[config.mk]
export PLATFORM = ihp-sg13g2
export DESIGN_NAME = btn_debounce_repeat
export DESIGN_NICKNAME = d
export VERILOG_FILES = /design/src/rtl/btn_debounce_repeat.sv
export SDC_FILE = /design/constraint.sdc
export NUM_CORES = 1
export LEC_CHECK = 0
export BUFFER_PORTS_ARGS = -buffer_cell sg13g2_buf_2
export CAP_MARGIN = 10
export CORE_MARGIN = 20
export CORE_UTILIZATION = 30
export CTS_CLUSTER_SIZE = 4
export DETAILED_ROUTE_END_ITERATION = 10
export SYNTH_ARGS = -nofsm -noshare
export SYNTH_HDL_FRONTEND = slang
export SYNTH_SLANG_ARGS = --single-unit
[constraint.sdc]
create_clock -name clk -period 1.4 [get_ports clk]
set_input_delay 0.07 -clock clk [delete_from_list [all_inputs] [get_ports clk]]
set_output_delay 0.07 -clock clk [all_outputs]
set_load 0.01 [all_outputs]
[src/rtl/btn_debounce_repeat.sv]
`default_nettype none
// ============================================================================
// Module   : btn_debounce_repeat
// Purpose  : Synchronise and debounce a push-button; emit one increment pulse
//            per press plus optional auto-repeat pulses while held.
// Revision : 1.0 - initial release
// ============================================================================
module btn_debounce_repeat #(
    parameter int SYNC_STAGES     = 2,
    parameter int DEBOUNCE_CYCLES = 16,
    parameter int REPEAT_EN       = 1,
    parameter int REPEAT_DELAY    = 64,
    parameter int REPEAT_PERIOD   = 16
) (
    input  logic clk,
    input  logic rst,
    input  logic btn_raw,
    input  logic en,
    output logic pulse_out,
    output logic btn_level,
    output logic repeating
);

    // A delay or period of 1 would put pulses on back-to-back cycles; 2 is the floor.
    localparam int c_delay_eff  = (REPEAT_DELAY  < 2) ? 2 : REPEAT_DELAY;
    localparam int c_period_eff = (REPEAT_PERIOD < 2) ? 2 : REPEAT_PERIOD;
    localparam int c_max_a      = (DEBOUNCE_CYCLES > c_delay_eff) ? DEBOUNCE_CYCLES : c_delay_eff;
    localparam int c_cnt_max    = (c_max_a > c_period_eff) ? c_max_a : c_period_eff;
    localparam int c_cnt_w      = $clog2(c_cnt_max + 1);

    localparam logic [c_cnt_w-1:0] c_deb_last    = c_cnt_w'(DEBOUNCE_CYCLES - 1);
    localparam logic [c_cnt_w-1:0] c_delay_last  = c_cnt_w'(c_delay_eff - 1);
    localparam logic [c_cnt_w-1:0] c_period_last = c_cnt_w'(c_period_eff - 1);
    localparam logic [c_cnt_w-1:0] c_one         = c_cnt_w'(1);

    typedef enum logic [2:0] {
        ST_IDLE      = 3'd0,
        ST_PRESS_CHK = 3'd1,
        ST_HELD      = 3'd2,
        ST_REPEAT    = 3'd3,
        ST_REL_CHK   = 3'd4
    } state_t;

    logic [SYNC_STAGES-1:0] r_sync;
    logic                   w_btn_s;
    state_t                 r_state;
    state_t                 w_state_nxt;
    logic [c_cnt_w-1:0]     r_cnt;
    logic [c_cnt_w-1:0]     w_cnt_nxt;
    logic                   w_fire;
    logic                   r_pulse;
    logic                   r_level;
    logic                   r_repeating;

    always_ff @(posedge clk or negedge rst) begin
        if (!rst) begin
            r_sync <= '0;
        end else begin
            r_sync <= {r_sync[SYNC_STAGES-2:0], btn_raw};
        end
    end

    assign w_btn_s = r_sync[SYNC_STAGES-1];

    always_ff @(posedge clk or negedge rst) begin
        if (!rst) begin
            r_state     <= ST_IDLE;
            r_cnt       <= '0;
            r_pulse     <= 1'b0;
            r_level     <= 1'b0;
            r_repeating <= 1'b0;
        end else begin
            r_state     <= w_state_nxt;
            r_cnt       <= w_cnt_nxt;
            r_pulse     <= w_fire & en;
            r_level     <= (w_state_nxt == ST_HELD) || (w_state_nxt == ST_REPEAT) ||
                           (w_state_nxt == ST_REL_CHK);
            r_repeating <= (w_state_nxt == ST_REPEAT);
        end
    end

    always_comb begin
        w_state_nxt = r_state;
        w_cnt_nxt   = r_cnt;
        w_fire      = 1'b0;
        case (r_state)
            ST_IDLE: begin
                w_cnt_nxt = '0;
                if (w_btn_s) begin
                    if (DEBOUNCE_CYCLES == 1) begin
                        w_state_nxt = ST_HELD;
                        w_fire      = 1'b1;
                    end else begin
                        w_state_nxt = ST_PRESS_CHK;
                        w_cnt_nxt   = c_one;
                    end
                end
            end
            ST_PRESS_CHK: begin
                if (!w_btn_s) begin
                    w_state_nxt = ST_IDLE;
                    w_cnt_nxt   = '0;
                end else if (r_cnt >= c_deb_last) begin
                    w_state_nxt = ST_HELD;
                    w_cnt_nxt   = '0;
                    w_fire      = 1'b1;
                end else begin
                    w_cnt_nxt = r_cnt + c_one;
                end
            end
            ST_HELD, ST_REPEAT: begin
                if (!w_btn_s) begin
                    if (DEBOUNCE_CYCLES == 1) begin
                        w_state_nxt = ST_IDLE;
                        w_cnt_nxt   = '0;
                    end else begin
                        w_state_nxt = ST_REL_CHK;
                        w_cnt_nxt   = c_one;
                    end
                end else if (r_state == ST_REPEAT) begin
                    if (r_cnt >= c_period_last) begin
                        w_cnt_nxt = '0;
                        w_fire    = 1'b1;
                    end else begin
                        w_cnt_nxt = r_cnt + c_one;
                    end
                end else if ((REPEAT_EN != 0) && (r_cnt >= c_delay_last)) begin
                    w_state_nxt = ST_REPEAT;
                    w_cnt_nxt   = '0;
                    w_fire      = 1'b1;
                end else if (r_cnt != '1) begin
                    // Saturates when auto-repeat is off and the button is held indefinitely.
                    w_cnt_nxt = r_cnt + c_one;
                end
            end
            ST_REL_CHK: begin
                if (w_btn_s) begin
                    w_state_nxt = ST_HELD;
                    w_cnt_nxt   = '0;
                end else if (r_cnt >= c_deb_last) begin
                    w_state_nxt = ST_IDLE;
                    w_cnt_nxt   = '0;
                end else begin
                    w_cnt_nxt = r_cnt + c_one;
                end
            end
            default: begin
                w_state_nxt = ST_IDLE;
                w_cnt_nxt   = '0;
            end
        endcase
    end

    assign pulse_out = r_pulse;
    assign btn_level = r_level;
    assign repeating = r_repeating;

endmodule
`default_nettype wire
Yosys cells after proc, flatten, opt, wreduce, memory -nomap -nowiden
Cells that the tools add are included.

Bits in registers: 15. Bits in latches: 0. RAM bits: 0. Bits in read-only memories: 0. Memories kept: 0.

Add/sub/neg operators: 1. Multiply operators: 0. Div/mod/pow operators: 0. $lt $le $gt $ge: 2. Equal/unequal tests: 9. Shifts and indexed selects: 0. Muxes and demuxes: 24. Bitwise operators: 1. Reduce and logical (&&, ||, !) cells: 4.

Operator list (number): 2-to-1 mux 7 bit (7); case mux 7 bit (4 select lines) (1); 2-to-1 mux 3 bit (8); == test 3 x 2 -> 1 bit (second input constant) (4); case mux 3 bit (4 select lines) (1); adder 7 x 1 -> 7 bit (second input constant) (1); >= comparator 7 x 4 -> 1 bit (second input constant) (1); >= comparator 7 x 6 -> 1 bit (second input constant) (1); != test 7 bit (second input constant) (1); == test 3 bit (second input constant) (2); 2-to-1 mux 1 bit (6); != test 5 bit (second input constant) (1); == test 3 x 1 -> 1 bit (second input constant) (1); logical NOT 3 bit (1); logical OR 1 bit (2); case mux 1 bit (2 select lines) (1); OR reduction 2 bit (1); bitwise AND 1 bit (1).

Longest topological paths before layout
Word-level depth: 8. Depth in mapped cells: 5. Mapped depth without buffers: 4.

Worst setup path after synthesis
OpenSTA, ideal clock, no wires.

Kind: register -> register. Start point: register r_cnt[0]. End point: register r_pulse (netlist: pulse_out). Library setup time: 121 ps. Data arrival time: 753 ps. Data required time: 1279 ps. Setup slack: 526 ps. Stages on the path, launching flop included: 5. Clock period less this slack: 874 ps. Path through: dfrbpq_1 and4_2 nand3_1 or2_1 a21oi_2.

Cells in the longest elaborated chain, start to end: 6. Elaborated cells on any way between the ends: 9.

Ends and longest elaborated chain: from (decl) (line 48) `logic [c_cnt_w-1:0] r_cnt;`; from (signal assigned) (line 74) `r_cnt <= w_cnt_nxt;`; >= comparator 7 x 6 -> 1 bit / >= comparator 7 x 4 -> 1 bit (equally long branches) (line 127, 103, 121); 2-to-1 mux 1 bit, on equally long branches (line 127, 103, 121); 2-to-1 mux 1 bit (line 120) `end else if (r_state == ST_REPEAT) begin`; 2-to-1 mux 1 bit (line 112) `if (!w_btn_s) begin`; case mux 1 bit (2 select lines) (*) (line 86) `case (r_state)`; bitwise AND 1 bit (*) (line 75) `r_pulse <= w_fire & en;`; to (signal assigned) (line 75); to (decl) (line 51) `logic r_pulse;`.

Every way passes the cells marked *; elsewhere a longest branch is shown, timed or not. A chain may end at the register's enable or synchronous reset.

Worst setup path in the final report
Same ends and word-level chain as after synthesis.

==> flow_summary.yaml <==
outcome:
  status: "complete, no violations"
routing:
  wl_mm: 1.786
  wl_metal2_um: 900
  wl_metal3_um: 874
  wl_per_cell_um: 21.26
  drtIter0Drc: 42
  wl_metal4_um: 11
  ant_nets: 0
  num_vias: 527
  vias_per_cell: 6.274
  drcViolationCount: 0
  dr.pass1.iters: 4
timing:
  worst_pin_slew_ns: 0.2348
  period_share: 0.6995
  max_clock_freq_mhz: 1021
  rsz0062_at_grt: "false"
  max-slew-margin-rel: 0.9063
  slew_viol_final: 0
  finalSetupTns_ns: 0
  finClkSkew_ns: 0.004029
  setup_viol: 0
  drv_fanout: 0
  min_period_ns: 0.9793
  finalHoldViolations: 0
layout:
  diodes: 0
  fillers: 266
  final_layout_size_suffix_gt1_frac: 0.1548
  final_common_cell: "dfrbpq_1"
  syn_to_final_growth_pct: 8.225
  fin_cells: 84
  layout_common_cells: "14 x dfrbpq_1, 9 x buf_2, 7 x nand2_1, 7 x a21oi_1, 6 x o21ai_1"
  layout.nets: 90
die:
  tap_cells: 0
  die-area_um2: 10970
  initial_utilization: 0.3232
  die_h_um: 104.7
  die_w_um: 104.7
  io_pins: 7
  core-area_um2: 3890
  rows: 16
power_and_ir_drop:
  ir_drop_uv: 3400
  p_leak_nw: 160.6
  p_per_area_nw_per_um2: 506.5
global_routing:
  grt_pass1_vias: 531
  grt_max_degree: 9
  antenna_found_initial: 0
  grt_util_all_layers: 0.02553
  grt_overflow: 0
  grt_pass1_wl_mm: 3.024
worst_setup_path:
  arrival_ns: 1.04
  critPathCaptureType: "register"
  critical_path_peak_fanout: 7
  start_kind: "register"
  rr_worst_depth: 4
  required_ns: 1.46
  worstSetupPathType: "register to register"
clocking:
  cts_setup_buffers: 0
  path_clk_slew_ns: 0.08
  root_buffer: "buf_2"
  cts_buffers: 3
  cts_buffer_depth: 2
  cts.sinks: 14
  insertion_delay_ns: 0.18
  cts_tree: "built"
  htreeDepth: 1
yosys:
  syn_nets: 77
  syn_inst: 73
  synth-simple-area-share: 0.2251
  syn_area_um2: 1257
  ys_ff_latch: 14
  synth_cell_type_count: 23
  synth_mux_area_frac: 0
  synth_comb_area_leader: "simple AND/OR/NAND/NOR gates"
  yosys.area_share.xor_xnor: 0.05772
  ys_warn_count: 1
  yosysSeqAreaShare: 0.5455
  synth_compound_area_frac: 0.1472
  synth_area_per_cell_um2: 17.22
min_path:
  hold_class: "input pin to register"
  hold_path_depth: 3
placed_design:
  place_hpwl_mm: 1.344
  dpl.cell_count: 80
  portBuffers: 6
  place_congestion: 0.4852
run:
  max_cap_violations: 0
-- Yosys cell counts --
cell | count | area share
dfrbpq_1 | 14 | 0.55
a21oi_1 | 7 | 0.051
nand2_1 | 7 | 0.040
o21ai_1 | 6 | 0.043
nor2_1 | 5 | 0.029
and2_1 | 4 | 0.029
inv_1 | 4 | 0.017
nor3_1 | 4 | 0.029
a21oi_2 | 3 | 0.035
nand3_1 | 3 | 0.022
xnor2_1 | 3 | 0.035
xor2_1 | 2 | 0.023
a21o_1 | 1 | 0.010
a22oi_1 | 1 | 0.0086
and3_1 | 1 | 0.010
and4_1 | 1 | 0.012
and4_2 | 1 | 0.013
buf_2 | 1 | 0.0072
nand2b_1 | 1 | 0.0072
nand3b_1 | 1 | 0.010
nand4_1 | 1 | 0.0087
nor4_1 | 1 | 0.0087
or2_1 | 1 | 0.0072
-- flip-flops by register name, indices dropped and copies added, names as in the netlist --
name       count
pulse_out      1
r_cnt          6
r_sync         2
repeating      1
r_state        3
btn_level      1
-- per-layer routing --
metal | part of all wire | track usage | vias to the layer above
Metal1 | - | - | 286
Metal2 | 0.50 | 0.06191 | 234
Metal3 | 0.49 | 0.04268 | 7
Metal4 | 0.0062 | 0 | 0
Metal5 | 0 | 0 | -
-- report_power, final --
group	switching (mW)	internal, mW
clock network	0.0770	0.0432
logic	0.0134	0.00978
registers	0.00617	0.540
total	0.0966	0.593
-- path summary, 6_finish.rpt --
check	from	endpoint	slack, ns
worst max-delay path	r_cnt[0]	pulse_out	0.42
worst min-delay path	en	pulse_out	0.04
worst max register to register	r_cnt[0]	pulse_out	0.42
worst min register to register	r_sync[0]	r_sync[1]	0.21
max in group asynchronous	rst	repeating	0.99
min in group asynchronous	rst	r_cnt[5]	0.12
-- cell type report --
| type | instances | area, um^2 | share of cell area |
|---|---|---|---|
| sequential | 14 | 685.8 | 0.5040 |
| multi-input combinational | 54 | 540.7 | 0.3973 |
| timing repair buffer | 9 | 85.28 | 0.06267 |
| clock buffer | 3 | 27.22 | 0.02000 |
| inverter | 4 | 21.77 | 0.01600 |
-- what timing repair did --
| action | 4_1_cts | 5_1_grt |
|---|---|---|
| resized for setup | 0 | 0 |
| hold endpoints to repair | 1 | 0 |
| setup endpoints to repair | 0 | 0 |
| hold buffers | 1 | 0 |
-- critical path: stages (launching register included) --
cell and delay (ns):
dfrbpq_1 0.27, and4_2 0.25, nand3_1 0.14, or2_1 0.15, a21oi_2 0.06
-- cell families after synthesis --
family | count (synthesis)
xor gates and xnor gates | 5
buffers and inverters | 5
DFF | 14
AOI/OAI and AO/OA | 18
and+or+nand+nor | 31
-- metrics by stage --
| step | worst slack, ns | hold slack, ns | instance area [um^2] | power, mW | utilization |
|---|---|---|---|---|---|
| after global placement | 0.4657 | 0.1611 | 1317 | 0.5784 | 0.3386 |
| after floorplan | 0.5258 | 0.1022 | 1257 | 0.5677 | - |
| after detailed placement | 0.4513 | 0.1616 | 1317 | 0.5787 | 0.3386 |
| final | 0.4207 | 0.03786 | 1361 | 0.6893 | 0.3498 |
| after CTS | 0.4149 | 0.03136 | 1361 | 0.6950 | 0.3498 |
| after global routing | 0.3355 | 0.03055 | 1361 | 0.7117 | 0.3498 |
No activity file was read; power rests on OpenSTA's default activity.
